**config.mk**
```make
export PLATFORM = ihp-sg13g2
export DESIGN_NAME = irq_request_latch
export DESIGN_NICKNAME = d
export VERILOG_FILES = /design/src/rtl/irq_request_latch_pkg.sv /design/src/rtl/irq_request_latch_prienc.sv /design/src/rtl/irq_request_latch.sv
export SDC_FILE = /design/constraint.sdc
export NUM_CORES = 1
export LEC_CHECK = 0
export BUFFER_PORTS_ARGS = -buffer_cell sg13g2_buf_2
export CAP_MARGIN = 20
export CELL_PAD_IN_SITES_DETAIL_PLACEMENT = 1
export CELL_PAD_IN_SITES_GLOBAL_PLACEMENT = 1
export CORE_AREA = 24 24 101 123
export CTS_CLUSTER_DIAMETER = 150
export DETAILED_ROUTE_END_ITERATION = 8
export DIE_AREA = 0 0 125 147
export GPL_ROUTABILITY_DRIVEN = 0
export GPL_TIMING_DRIVEN = 0
export PLACE_DENSITY_LB_ADDON = 0.25
export SYNTH_ARGS = -nofsm -noshare
export SYNTH_HDL_FRONTEND = slang
export SYNTH_SLANG_ARGS = --single-unit
```
**constraint.sdc**
```tcl
create_clock -name clk -period 2.5 [get_ports clk]
set_clock_uncertainty 0.05 [all_clocks]
set_input_delay 0.25 -clock clk [delete_from_list [all_inputs] [get_ports clk]]
set_output_delay 0.25 -clock clk [all_outputs]
set_load 0.005 [all_outputs]
```
**src/rtl/irq_request_latch_pkg.sv**
```systemverilog
// Shared types and constants for the interrupt request latch front-end.
package irq_request_latch_pkg;

  localparam int IRQ_W    = 8;
  localparam int IRQ_ID_W = 3;

  typedef enum logic [0:0] {
    IDLE  = 1'b0,
    OFFER = 1'b1
  } irq_state_e;

  function automatic logic [IRQ_W-1:0] id_to_onehot(input logic [IRQ_ID_W-1:0] id);
    logic [IRQ_W-1:0] oh;
    oh     = {IRQ_W{1'b0}};
    oh[id] = 1'b1;
    return oh;
  endfunction

endpackage

```
**src/rtl/irq_request_latch_prienc.sv**
```systemverilog
// 8-to-3 priority encoder: highest set index wins; all-zero input yields 0.
module priority_encoder_8_to_3 (
  input  logic [7:0] din,
  output logic [2:0] dout
);

  // Scan upwards so the last (highest) set bit determines the result.
  always_comb begin
    dout = 3'd0;
    for (int i = 0; i < 8; i++) begin
      if (din[i]) begin
        dout = i[2:0];
      end else begin
        dout = dout;
      end
    end
  end

endmodule

```
**src/rtl/irq_request_latch.sv**
```systemverilog
// Synchronises eight request lines, latches events as pending and offers the
// highest enabled pending line over a valid/ready handshake.
module irq_request_latch
  import irq_request_latch_pkg::*;
#(
  parameter int SYNC_STAGES = 2,
  parameter bit EDGE_MODE   = 1'b1
) (
  input  logic                clk,
  input  logic                rst_n,
  input  logic [IRQ_W-1:0]    irq_in,
  input  logic [IRQ_W-1:0]    mask,
  input  logic                clr_all,
  input  logic                req_ready,
  output logic                req_valid,
  output logic [IRQ_ID_W-1:0] req_id,
  output logic [IRQ_W-1:0]    pending,
  output logic [IRQ_W-1:0]    overrun
);

  logic [IRQ_W-1:0]    sync_r [SYNC_STAGES];
  logic [IRQ_W-1:0]    sync_s;
  logic [IRQ_W-1:0]    sync_d_r;
  logic [IRQ_W-1:0]    evt_s;
  logic [IRQ_W-1:0]    ret_s;
  logic [IRQ_W-1:0]    masked_s;
  logic [IRQ_ID_W-1:0] enc_id_s;
  logic [IRQ_W-1:0]    pending_r, pending_d;
  logic [IRQ_W-1:0]    overrun_r, overrun_d;
  irq_state_e          state_r, state_d;
  logic                req_valid_r, req_valid_d;
  logic [IRQ_ID_W-1:0] req_id_r, req_id_d;

  for (genvar g = 0; g < SYNC_STAGES; g++) begin : g_sync
    // One synchroniser stage for all request lines.
    always_ff @(posedge clk or negedge rst_n) begin
      if (!rst_n) begin
        sync_r[g] <= {IRQ_W{1'b0}};
      end else if (g == 0) begin
        sync_r[g] <= irq_in;
      end else begin
        sync_r[g] <= sync_r[(g == 0) ? 0 : g-1];
      end
    end
  end

  assign sync_s = sync_r[SYNC_STAGES-1];

  // Edge-history register used for rising-edge detection.
  always_ff @(posedge clk or negedge rst_n) begin
    if (!rst_n) begin
      sync_d_r <= {IRQ_W{1'b0}};
    end else begin
      sync_d_r <= sync_s;
    end
  end

  // Event detection: rising edge or plain level depending on EDGE_MODE.
  always_comb begin
    if (EDGE_MODE) begin
      evt_s = sync_s & ~sync_d_r;
    end else begin
      evt_s = sync_s;
    end
  end

  assign masked_s = pending_r & mask;

  priority_encoder_8_to_3 u_prienc (
    .din  (masked_s),
    .dout (enc_id_s)
  );

  // Pending/overrun next state; a same-cycle event beats the retire of its bit.
  always_comb begin
    ret_s     = {IRQ_W{1'b0}};
    pending_d = pending_r;
    overrun_d = overrun_r;
    if (req_valid_r && req_ready) begin
      ret_s = id_to_onehot(req_id_r);
    end else begin
      ret_s = {IRQ_W{1'b0}};
    end
    if (clr_all) begin
      pending_d = {IRQ_W{1'b0}};
      overrun_d = {IRQ_W{1'b0}};
    end else begin
      pending_d = (pending_r & ~ret_s) | evt_s;
      overrun_d = overrun_r | (evt_s & pending_r & ~ret_s);
    end
  end

  // Offer FSM: the ID is frozen while offered; only accept or flush ends it.
  always_comb begin
    state_d     = state_r;
    req_valid_d = req_valid_r;
    req_id_d    = req_id_r;
    case (state_r)
      IDLE: begin
        if ((masked_s != {IRQ_W{1'b0}}) && !clr_all) begin
          state_d     = OFFER;
          req_valid_d = 1'b1;
          req_id_d    = enc_id_s;
        end else begin
          req_valid_d = 1'b0;
        end
      end
      OFFER: begin
        if (req_ready || clr_all) begin
          state_d     = IDLE;
          req_valid_d = 1'b0;
        end else begin
          req_valid_d = 1'b1;
        end
      end
      default: begin
        state_d     = IDLE;
        req_valid_d = 1'b0;
      end
    endcase
  end

  // State and output registers.
  always_ff @(posedge clk or negedge rst_n) begin
    if (!rst_n) begin
      state_r     <= IDLE;
      req_valid_r <= 1'b0;
      req_id_r    <= {IRQ_ID_W{1'b0}};
      pending_r   <= {IRQ_W{1'b0}};
      overrun_r   <= {IRQ_W{1'b0}};
    end else begin
      state_r     <= state_d;
      req_valid_r <= req_valid_d;
      req_id_r    <= req_id_d;
      pending_r   <= pending_d;
      overrun_r   <= overrun_d;
    end
  end

  assign req_valid = req_valid_r;
  assign req_id    = req_id_r;
  assign pending   = pending_r;
  assign overrun   = overrun_r;

endmodule

```
==> summary.md, run 1 <==
| Metric | Value |
|---|---|
| Dpl hpwl | `4130 um` |
| Slew Viols, Final | `0` |
| Commonest cells post-synth | `44 x dfrbpq_1, 18 x o21ai_1, 12 x nand2b_1` |
| Hold endpoint | `sync_r[15]$_DFF_PN0_` |
| Largest family of logic cells by synthesized area | `compound AO/OA/AOI/OAI gates` |
| CORE AREA | `7260 um^2` |
| Seq pwr share | `71.7%` |
| Min-Delay Path Class | `input port to register` |
| Final std cells w/o fill | `184` |
| Hold path start | `irq_in[7]` |
| CP Capture Type | `register` |
| Dpl cells | `171` |
| Main synth FF type | `dfrbpq_1` |
| Maximum capacitance violations | `0` |
| Setup CP Type | `input port to register` |
| Number of global-route vias before repair | `1194` |
| Routed wire per std cell | `28.6 um` |
| Initial Util | `39.8%` |
| Mux cell area share after synthesis | `1.89%` |
| Crit path DAT | `1.14 ns` |
| Seq/Total Area, Yosys | `74.7%` |
| GRT Total Usage | `4.24%` |
| Share of layout cells above drive strength 1 | `26.6%` |
| Leading area contributor after synthesis | `dfrbpq_1` |
| Hold path depth | `1` |
| Nets | `202` |
| Yosys Warn Count | `1` |
| CP startpoint kind | `input port` |
| Count leader, synth | `dfrbpq_1` |
| Final hold violation count | `0` |
| Reg-to-reg endpoint | `req_id[1]$_DFFE_PN0P_` |
| Crit Reg-Reg Startpoint | `pending[6]$_DFF_PN0_` |
| Post-synthesis compound-gate area fraction | `10.8%` |
| Grt total ovfl | `0` |
| Fmax | `921 MHz` |
| Cell mode on critical path | `buf_1` |
| Flop-to-flop setup slack | `1.50 ns` |
| Initial antenna violation count | `0` |
| PostCTS Resize Cnt | `0` |
| Flops & latches, synth | `44` |
| LEAKAGE | `239 nW` |
| Switching share of total power | `16.5%` |
| Post-layout min period | `1.09 ns` |
| Cell count after synthesis | `123` |
| TAP cells | `0` |
| Total power | `1.43 mW` |
| Slew HR | `91.1%` |
| Critical Path Max Stage Delay | `0.25 ns` |
| CTS Root Cell | `buf_4` |
| Die Ht | `147 um` |
| Setup Fix Bufs, Post-CTS | `0` |
| Total Wirelength | `5270 um` |
| Number of diodes | `0` |
| Area contributors post-synth | `dfrbpq_1 75%, o21ai_1 5.7%, nand2b_1 3.8%` |
| CTS tree | `built` |
| Internal power | `1.20 mW` |
| Final Setup Violations | `0` |
| TritonCTS buffer count | `9` |
| Critical path's slowest cell | `nand3b_1` |
| Maximum clock insertion buffer count | `2` |
| Worst-Margin Slew | `0.223 ns` |
| Worst reg-to-reg path cell count | `4` |
| First-pass iteration count of the detailed router | `4` |
| Die span in x | `125 um` |
| Utilization after layout | `47.6%` |
| Combinational group share of total power | `8.1%` |
| Mean Syn Cell Area | `23.5 um^2` |
| Initial DRC Count | `38` |
| Simple-gate portion of the synthesized area | `10.1%` |
| Final period util | `43.4%` |
| Hold Slack | `0.0598 ns` |
| Htree depth | `3` |
| Post-layout worst setup margin | `1.41 ns` |
| Cell Area, Placed | `3300 um^2` |
| Area Growth Syn to Fin | `19.7%` |
| Clk pwr share | `20.2%` |
| Worst slack, placed | `1.15 ns` |
| Synth unique cells | `15` |
| IR drop worst, VDD | `0.00225 V` |
| CP bufs+invs | `4` |
| Area share of xor/xnor cells in the synthesized design | `0%` |
| Largest delay contributor family on the critical path | `buffers and inverters` |
| Status | `finished clean` |
| Sw Pwr | `236 uW` |
| CP cell instances | `buf_4, buf_1, inv_4, buf_1, nand3b_1, mux2_1` |
| Hold_buf cts | `0` |
| Syn_nets | `143` |
| TNS Setup | `0 ns` |
| Clk Latency, worst-skew pair | `0.23 ns` |
| Design area | `3460 um^2` |
| Vias/cell | `5.75` |
| DRT antenna net count | `0` |
| CP Max Fanout | `8` |
| Area of the mapped netlist | `2890 um^2` |
| PortBufs | `38` |
| Fillers | `485` |
| Clock transition at path regs | `0.05 ns` |
| Std-Cell Rows | `25` |
| Clk sinks | `44` |
| Vias | `1058` |
| Largest net degree at the start of global routing | `9` |
| Top-area cell type share of the netlist area | `74.7%` |
| Pwr Density | `415 nW/um^2` |
| WP data required | `2.56 ns` |
| Max-fanout violation count | `0` |
| RSZ-0062 raised after global routing | `false` |
| First-pass GRT wire length | `8220 um` |
| Die area | `18400 um^2` |
| Ports | `40` |
| Drc violations | `0` |
[layout make-up]
type,instances,area (um^2),area share (%)
inverter,10,59.9,1.73
buffer,1,14.5,0.420
clock inverter,4,21.8,0.630
multi-input combinational,68,657,19.0
clock buffer,9,131,3.78
sequential,44,2160,62.4
timing repair buffer,48,417,12.1
[registers in the layout, summed over array words and instances (netlist names)]
signal	cells
sync_s	8
overrun	8
sync_r	8
req_id	3
req_valid	1
sync_d_r	8
pending	8
[worst reg2reg max path, delay by kind of cell (launching register included)]
family	cells	stage delay [ns]
AOI/OAI and AO/OA	1	0.13
DFF	1	0.24
muxes	1	0.19
and+or+nand+nor	2	0.26
[power by group through the flow]
stage	sequential, mW	clock [mW]	combinational (mW)
floorplan	1.03	0	0.0561
global placement	1.04	0	0.112
detailed placement	1.04	0	0.119
CTS	1.03	0.298	0.119
global route	1.03	0.325	0.130
finish	1.03	0.289	0.116
[worst max-delay path by stage]
stage / from / endpoint / slack, ns / cells past startpoint
after floorplan: mask[4] / req_id[1]$_DFFE_PN0P_ / 1.57 / 4
after global placement: mask[4] / req_id[0]$_DFFE_PN0P_ / 1.42 / 5
after detailed placement: clr_all / req_id[1]$_DFFE_PN0P_ / 1.15 / 6
after CTS: clr_all / req_id[1]$_DFFE_PN0P_ / 1.39 / 6
after global routing: clr_all / req_id[1]$_DFFE_PN0P_ / 1.30 / 6
final: clr_all / req_id[1]$_DFFE_PN0P_ / 1.41 / 6
[layout by cell type, fill, tap and decap left out]
cell type,synthesis,routed
nand3_1,1,1
nand3b_1,2,2
a22oi_1,7,7
inv_1,9,13
mux2_1,3,3
inv_4,1,1
buf_2,0,38
nand4_1,1,1
buf_1,0,10
and2_1,10,10
nand2_1,5,5
a21oi_1,8,8
o21ai_1,18,18
buf_4,1,10
dfrbpq_1,44,44
or2_1,1,1
nand2b_1,12,12
[logic make-up after synthesis]
family | count (synthesis)
flops | 44
compound gates | 33
simple gates | 32
buf+inv | 11
mux | 3
[layer usage]
layer / part of all wire [%] / track usage (%) / wire length (um)
Metal2: 53 / 10.6 / 2800
Metal3: 47 / 6.81 / 2470
Metal4: 0 / 0 / 0
Metal5: 0 / 0 / 0
No activity file was read; power rests on OpenSTA's default activity.
==> run 2, diff against run 1 <==
--- a/config.mk
+++ b/config.mk
@@ -5,14 +5,15 @@
 export SDC_FILE = /design/constraint.sdc
 export NUM_CORES = 1
 export LEC_CHECK = 0
+export ABC_AREA = 1
 export BUFFER_PORTS_ARGS = -buffer_cell sg13g2_buf_2
 export CAP_MARGIN = 20
 export CELL_PAD_IN_SITES_DETAIL_PLACEMENT = 1
 export CELL_PAD_IN_SITES_GLOBAL_PLACEMENT = 1
-export CORE_AREA = 24 24 101 123
+export CORE_AREA = 24 24 104 127
 export CTS_CLUSTER_DIAMETER = 150
 export DETAILED_ROUTE_END_ITERATION = 8
-export DIE_AREA = 0 0 125 147
+export DIE_AREA = 0 0 128 151
 export GPL_ROUTABILITY_DRIVEN = 0
 export GPL_TIMING_DRIVEN = 0
 export PLACE_DENSITY_LB_ADDON = 0.25
==> constraint.sdc (replaced) <==
create_clock -name clk -period 0.9 [get_ports clk]
set_clock_uncertainty 0.05 [all_clocks]
set_input_delay 0.09 -clock clk [delete_from_list [all_inputs] [get_ports clk]]
set_output_delay 0.09 -clock clk [all_outputs]
set_load 0.005 [all_outputs]
==> run 2 against run 1 <==
Net effect:
- power increased to 2.8 times the previous value
- sequential share of layout area down 6.3 points
- highest routed layer is now Metal4
- critical endpoint is now req_valid$_DFF_PN0_
- via count up 9.2%
- routed wire length increased by 6.9%
- die area increased by 5.2%
- cell count rose by 22%
- critical path type is now register to register
- hold slack gained 0.0041 ns
- synthesized cell count increased by 23%
- final area grew 12%
==> summary.md, run 2 <==
| Metric | Value |
|---|---|
| Combinational group share of total power | `9.9%` |
| Cell count after synthesis | `151` |
| RSZ-0062 raised after global routing | `false` |
| Dpl hpwl | `4440 um` |
| CORE AREA | `7830 um^2` |
| Flops & latches, synth | `44` |
| LEAKAGE | `252 nW` |
| Clk Latency, worst-skew pair | `0.23 ns` |
| Crit Reg-Reg Startpoint | `pending[2]$_DFF_PN0_` |
| Initial Util | `38.8%` |
| Worst reg-to-reg path cell count | `7` |
| Share of layout cells above drive strength 1 | `34.4%` |
| Fillers | `521` |
| CP Capture Type | `register` |
| First-pass iteration count of the detailed router | `4` |
| Largest delay contributor family on the critical path | `simple AND/OR/NAND/NOR gates` |
| Number of diodes | `0` |
| Initial DRC Count | `38` |
| Total Wirelength | `5630 um` |
| Area of the mapped netlist | `3040 um^2` |
| Status | `finished clean` |
| Cell mode on critical path | `nand2_2` |
| GRT Total Usage | `4.36%` |
| Leading area contributor after synthesis | `dfrbpq_1` |
| Vias/cell | `5.16` |
| Seq/Total Area, Yosys | `71.0%` |
| Pwr Density | `1050 nW/um^2` |
| Seq pwr share | `70.2%` |
| Routed wire per std cell | `25.1 um` |
| Register area | `2170 um^2` |
| Clock transition at path regs | `0.05 ns` |
| Flop-to-flop setup slack | `0.04 ns` |
| CTS Root Cell | `buf_4` |
| TAP cells | `0` |
| CP startpoint kind | `register` |
| Final std cells w/o fill | `224` |
| Crit path DAT | `0.93 ns` |
| WP data required | `0.96 ns` |
| Hold path start | `req_ready` |
| Yosys Warn Count | `1` |
| Ports | `40` |
| Maximum clock insertion buffer count | `2` |
| Commonest cells after routing, fill and taps aside | `38 x buf_2, 38 x dfrbpq_1, 25 x inv_1, 17 x a21oi_1, 16 x nor2_1` |
| Metal4 wire length | `53 um` |
| Reg-to-reg endpoint | `req_valid$_DFF_PN0_` |
| Std-Cell Rows | `26` |
| Post-layout min period | `0.865 ns` |
| Commonest cells post-synth | `44 x dfrbpq_1, 23 x inv_1, 22 x a21oi_1` |
| Die Ht | `151 um` |
| Largest net degree at the start of global routing | `9` |
| CP bufs+invs | `1` |
| Final hold violation count | `0` |
| Clk pwr share | `19.9%` |
| Hold path depth | `4` |
| Die area | `19300 um^2` |
| CTS tree | `built` |
| Fmax | `1160 MHz` |
| CP Max Fanout | `6` |
| CP cell instances | `nand2_2, nand2_2, nor2_1, nand2_2, nand2_2, buf_1, o21ai_1` |
| Syn_nets | `171` |
| Critical path's slowest cell | `dfrbpq_1` |
| Synth unique cells | `14` |
| Die span in x | `128 um` |
| Htree depth | `3` |
| Multi-input logic area | `758 um^2` |
| TritonCTS buffer count | `9` |
| Maximum capacitance violations | `0` |
| Mean Syn Cell Area | `20.1 um^2` |
| Hold endpoint | `req_valid$_DFF_PN0_` |
| Sw Pwr | `695 uW` |
| Nets | `242` |
| DRT Metal2 WL | `3260 um` |
| PortBufs | `38` |
| IR drop worst, VDD | `0.00769 V` |
| DRT antenna net count | `0` |
| First-pass GRT wire length | `8710 um` |
| Slew HR | `90.3%` |
| Final Setup Violations | `0` |
| Area Growth Syn to Fin | `27.3%` |
| Top Layer Used | `Metal4` |
| Max-fanout violation count | `0` |
| Utilization after layout | `49.4%` |
| Count leader, synth | `dfrbpq_1` |
| Worst-Margin Slew | `0.244 ns` |
| Switching share of total power | `17.2%` |
| Final period util | `96.1%` |
| Drc violations | `0` |
| Vias | `1155` |
| Internal power | `3.35 mW` |
| Setup CP Type | `register to register` |
| Initial antenna violation count | `0` |
| Clk sinks | `44` |
| Dpl cells | `197` |
| WL Metal3 | `2310 um` |
| Grt total ovfl | `0` |
| Slew Viols, Final | `0` |
| Area contributors post-synth | `dfrbpq_1 71%, a21oi_1 6.6%, inv_1 4.1%` |
| Min-Delay Path Class | `input port to register` |
| Top-area cell type share of the netlist area | `71.0%` |
| Number of global-route vias before repair | `1273` |
| Critical Path Max Stage Delay | `0.20 ns` |
| Main synth FF type | `dfrbpq_1` |
==> run 2: cell types whose count changed in the layout (fill, tap and decap cells not counted), moves of 7 or more <==
cell / before / now
nor2_1: 0 / 16
nand2_2: 0 / 11
inv_1: 13 / 25
o21ai_1: 18 / 3
a21oi_1: 8 / 17
dlygate4sd3_1: 0 / 10
a22oi_1: 7 / 0
nor2b_1: 0 / 7
and2_1: 10 / 0
==> run 2: stage by stage <==
step / setup slack [ns] / TNS (ns) / hold WS, ns / total power [mW] / cell area (um^2)
finish: 0.0350 / 0 / 0.0640 / 4.05 / 3860
global route: 0.00468 / 0 / 0.0531 / 4.21 / 3860
CTS: 0.0104 / 0 / 0.00414 / 4.04 / 3770
detailed placement: -0.0287 / -0.351 / 0.131 / 3.20 / 3440
global placement: -0.00656 / -0.0574 / 0.131 / 3.18 / 3380
floorplan: 0.142 / 0 / 0.0722 / 3.02 / 3040
==> run 2: repair_timing <==
action	4_1_cts	5_1_grt
setup buffers	1	3
endpoints found under the hold margin	9	1
pin swaps	2	3
hold buffers	9	1
resized for setup	2	13
endpoints found under the setup margin	5	19
cloned	0	0
==> run 2: power groups by stage <==
stage,Sequential [mW],Combinational [mW],Clock (mW)
after floorplan,2.85,0.168,0
after global placement,2.86,0.321,0
after detailed placement,2.86,0.343,0
after CTS,2.83,0.384,0.826
after global routing,2.85,0.447,0.907
final,2.84,0.401,0.805
==> run 2: worst max-delay path by stage <==
stage                     startpoint                    to  slack (ns)  cells after the start
2_1_floorplan    req_valid$_DFF_PN0_  overrun[1]$_DFF_PN0_        0.14                      5
3_3_place_gp                   rst_n  pending[2]$_DFF_PN0_      -0.007                      1
3_5_place_dp                 clr_all  overrun[3]$_DFF_PN0_       -0.03                      5
4_1_cts        req_id[0]$_DFFE_PN0P_  overrun[5]$_DFF_PN0_        0.01                      6
5_1_grt          req_valid$_DFF_PN0_  pending[3]$_DFF_PN0_       0.005                      6
6_report        pending[2]$_DFF_PN0_   req_valid$_DFF_PN0_        0.04                      7
==> run 2: layout make-up <==
cell class                      count  area share (%)
Sequential cell                    44            56.1
Multi-Input combinational cell     82            19.6
Timing Repair Buffer               60            16.2
Clock buffer                        9            3.38
Inverter                           23            3.33
Buffer                              2           0.798
Clock inverter                      4           0.563
==> run 2: cells by family (layout without fill, tap and decap cells) <==
kind of cell	Yosys count	after routing	share of synthesized area, %
buffers and inverters	25	98	5.14
DFF	44	44	71.0
and+or+nand+nor	57	57	16.4
AOI/OAI and AO/OA	25	25	7.47
==> run 2: metal layers <==
layer   track usage [%]  up-vias
Metal5                0        -
Metal4                0        0
Metal3             6.35        6
Metal2             11.7      501
Metal1                -      648
==> run 2: worst min-delay path, delay by kind of cell <==
kind / cells / cell delay, ns
and+or+nand+nor: 1 / 0.05
buffers and inverters: 2 / 0.11
AOI/OAI and AO/OA: 1 / 0.05
==> run 3, diff against run 2 <==
--- a/config.mk
+++ b/config.mk
@@ -10,13 +10,14 @@
 export CAP_MARGIN = 20
 export CELL_PAD_IN_SITES_DETAIL_PLACEMENT = 1
 export CELL_PAD_IN_SITES_GLOBAL_PLACEMENT = 1
-export CORE_AREA = 24 24 104 127
+export CORE_AREA = 25 25 107 130
 export CTS_CLUSTER_DIAMETER = 150
 export DETAILED_ROUTE_END_ITERATION = 8
-export DIE_AREA = 0 0 128 151
+export DIE_AREA = 0 0 132 155
 export GPL_ROUTABILITY_DRIVEN = 0
 export GPL_TIMING_DRIVEN = 0
 export PLACE_DENSITY_LB_ADDON = 0.25
 export SYNTH_ARGS = -nofsm -noshare
 export SYNTH_HDL_FRONTEND = slang
+export SYNTH_HIERARCHICAL = 1
 export SYNTH_SLANG_ARGS = --single-unit
==> run 3 against run 2 <==
Net effect:
- core utilization fell by 1.9 points
- hold slack lost 0.044 ns
- worst setup slack got worse by 0.037 ns
- clock-buffer cell count unchanged
- critical path type is now input port to register
- sequential share of layout area down 0.90 points
- via count grew 4.2%
- the flow now finishes with violations (negative setup slack)
- maximum frequency fell by 4.1%
==> summary.md, run 3 <==
| Metric | Value |
|---|---|
| First-pass iteration count of the detailed router | `4` |
| Switching share of total power | `16.8%` |
| Slew Viols, Final | `0` |
| Htree depth | `3` |
| Area Growth Syn to Fin | `24.2%` |
| Std-Cell Rows | `27` |
| Final std cells w/o fill | `231` |
| Worst-Margin Slew | `0.228 ns` |
| Fillers | `550` |
| Clk pwr share | `20.1%` |
| Cell count after synthesis | `161` |
| Final period util | `100%` |
| IR drop worst, VDD | `0.00859 V` |
| Pwr Density | `1020 nW/um^2` |
| GRT Total Usage | `4.29%` |
| Final hold violation count | `0` |
| Register area | `2160 um^2` |
| Dpl hpwl | `4670 um` |
| Design area | `3920 um^2` |
| WP data required | `0.95 ns` |
| First-pass GRT wire length | `9340 um` |
| Multi-input logic area | `867 um^2` |
| WL Metal3 | `2180 um` |
| Number of global-route vias before repair | `1365` |
| Post-layout worst setup margin | `-0.00160 ns` |
| Die span in x | `132 um` |
| DRT Metal2 WL | `3640 um` |
| Violated checks | `negative setup slack` |
| CP Capture Type | `register` |
| Syn_nets | `181` |
| Clk sinks | `44` |
| LEAKAGE | `276 nW` |
| Commonest non-fill, non-tap cell in the layout | `buf_2` |
| Largest net degree at the start of global routing | `9` |
| Post-layout min period | `0.902 ns` |
| Max-fanout violation count | `0` |
| Metal4 wire length | `70 um` |
| Mean Syn Cell Area | `19.6 um^2` |
| Vias/cell | `5.21` |
| Critical Path Max Stage Delay | `0.36 ns` |
| Cell Area, Placed | `3570 um^2` |
| CP startpoint kind | `input port` |
| Dpl cells | `208` |
| CORE AREA | `8280 um^2` |
| Routed wire per std cell | `25.5 um` |
| Number of diodes | `0` |
| Yosys Warn Count | `4` |
| Crit path DAT | `0.95 ns` |
| Maximum capacitance violations | `0` |
| Min-Delay Path Class | `input port to asynchronous set/reset pin` |
| DRT antenna net count | `0` |
| CTS Root Cell | `buf_4` |
| Initial antenna violation count | `0` |
| Setup Fix Bufs, Post-CTS | `0` |
| Initial DRC Count | `59` |
| Die Ht | `155 um` |
| Largest delay contributor family on the critical path | `buffers and inverters` |
| CTS tree | `built` |
| Commonest cells after routing, fill and taps aside | `40 x buf_2, 39 x dfrbpq_1, 24 x nand2_2, 22 x inv_1, 15 x a21oi_1` |
| CP bufs+invs | `2` |
| Area of the mapped netlist | `3160 um^2` |
| Grt total ovfl | `0` |
| Worst slack, placed | `-0.262 ns` |
| Nets | `249` |
| PortBufs | `38` |
| Internal power | `3.32 mW` |
| TNS Setup | `-0.00160 ns` |
| CP cell instances | `dlygate4sd3_1, buf_2, nand2_2, nor2_2, nand2_1, nand3_1, a21oi_1` |
| Fmax | `1110 MHz` |
| Seq pwr share | `71.0%` |
| Critical path's slowest cell | `dlygate4sd3_1` |
| Ports | `40` |
| Setup CP Type | `input port to register` |
| RSZ-0062 raised after global routing | `true` |
| Combinational group share of total power | `9.0%` |
| TritonCTS buffer count | `9` |
| Maximum clock insertion buffer count | `2` |
| Status | `finished with violations` |
| Slew HR | `90.9%` |
| Clock transition at path regs | `0.04 ns` |
| Final Setup Violations | `1` |
| Die area | `20500 um^2` |
| Sw Pwr | `673 uW` |
| Vias | `1204` |
| Clk Latency, worst-skew pair | `0.23 ns` |
| Share of layout cells above drive strength 1 | `39.0%` |
| CP Max Fanout | `4` |
| Initial Util | `38.2%` |
| Total Wirelength | `5900 um` |
| TAP cells | `0` |
| Drc violations | `0` |
[run 3: changes by cell type in the layout (fill, tap and decap cells not counted), moves of 3 or more]
cell      before  now
nand2b_1       8    1
nand2_2       11   24
inv_1         25   22
nor2_1        16    9
nor2b_1        7   10
buf_8          3    0
nor2_2         1    5
nand3_1        1   13
buf_1         11    8
a21oi_2        5    1
[run 3: per-stage QoR]
step	total power [mW]	utilization, %	hold slack, ns
final	4.00	47.4	0.0203
after global routing	4.15	47.4	0.00159
after CTS	4.02	47.0	0.0148
after detailed placement	3.20	43.1	0.132
after global placement	3.17	42.3	0.131
after floorplan	3.01	-	0.0722
[run 3: path summary, 6_finish.rpt]
check	cells past startpoint	endpoint	from	slack, ns
min reg2reg	0	sync_s[6]$_DFF_PN0_	sync_r[14]$_DFF_PN0_	0.14
min in group clk	0	sync_s[6]$_DFF_PN0_	sync_r[14]$_DFF_PN0_	0.14
max in group asynchronous	4	sync_d_r[3]$_DFF_PN0_	rst_n	0.08
max	7	overrun[2]$_DFF_PN0_	req_ready	-0.002
max reg2reg	11	req_id[0]$_DFFE_PN0P_	pending[2]$_DFF_PN0_	0.04
min	1	sync_d_r[7]$_DFF_PN0_	rst_n	0.02
[run 3: timing repair]
action | in CTS | in global routing
gates resized for setup | 3 | 11
hold buffers | 10 | 0
hold endpoints to repair | 10 | 0
endpoints found under the setup margin | 9 | 12
[run 3: metal layers]
metal / share of wire [%] / up-vias / GRT usage (%)
Metal5: 0 / - / 0
Metal3: 37 / 14 / 5.80
Metal1: - / 674 / -
Metal4: 1.2 / 0 / 0.113
Metal2: 62 / 516 / 12.0
[run 3: layout make-up]
cell class | instances | share of cell area, %
Clock buffer | 9 | 3.33
Timing Repair Buffer | 57 | 14.7
Inverter | 22 | 3.61
Clock inverter | 4 | 0.555
Sequential cell | 44 | 55.2
Multi-Input combinational cell | 93 | 22.1
Buffer | 2 | 0.601
[run 3: power groups by stage]
| stage | Combinational, mW | Clock, mW | Sequential [mW] |
|---|---|---|---|
| floorplan | 0.165 | 0 | 2.85 |
| global placement | 0.312 | 0 | 2.86 |
| detailed placement | 0.331 | 0 | 2.87 |
| CTS | 0.359 | 0.824 | 2.84 |
| global route | 0.408 | 0.889 | 2.85 |
| finish | 0.359 | 0.802 | 2.84 |
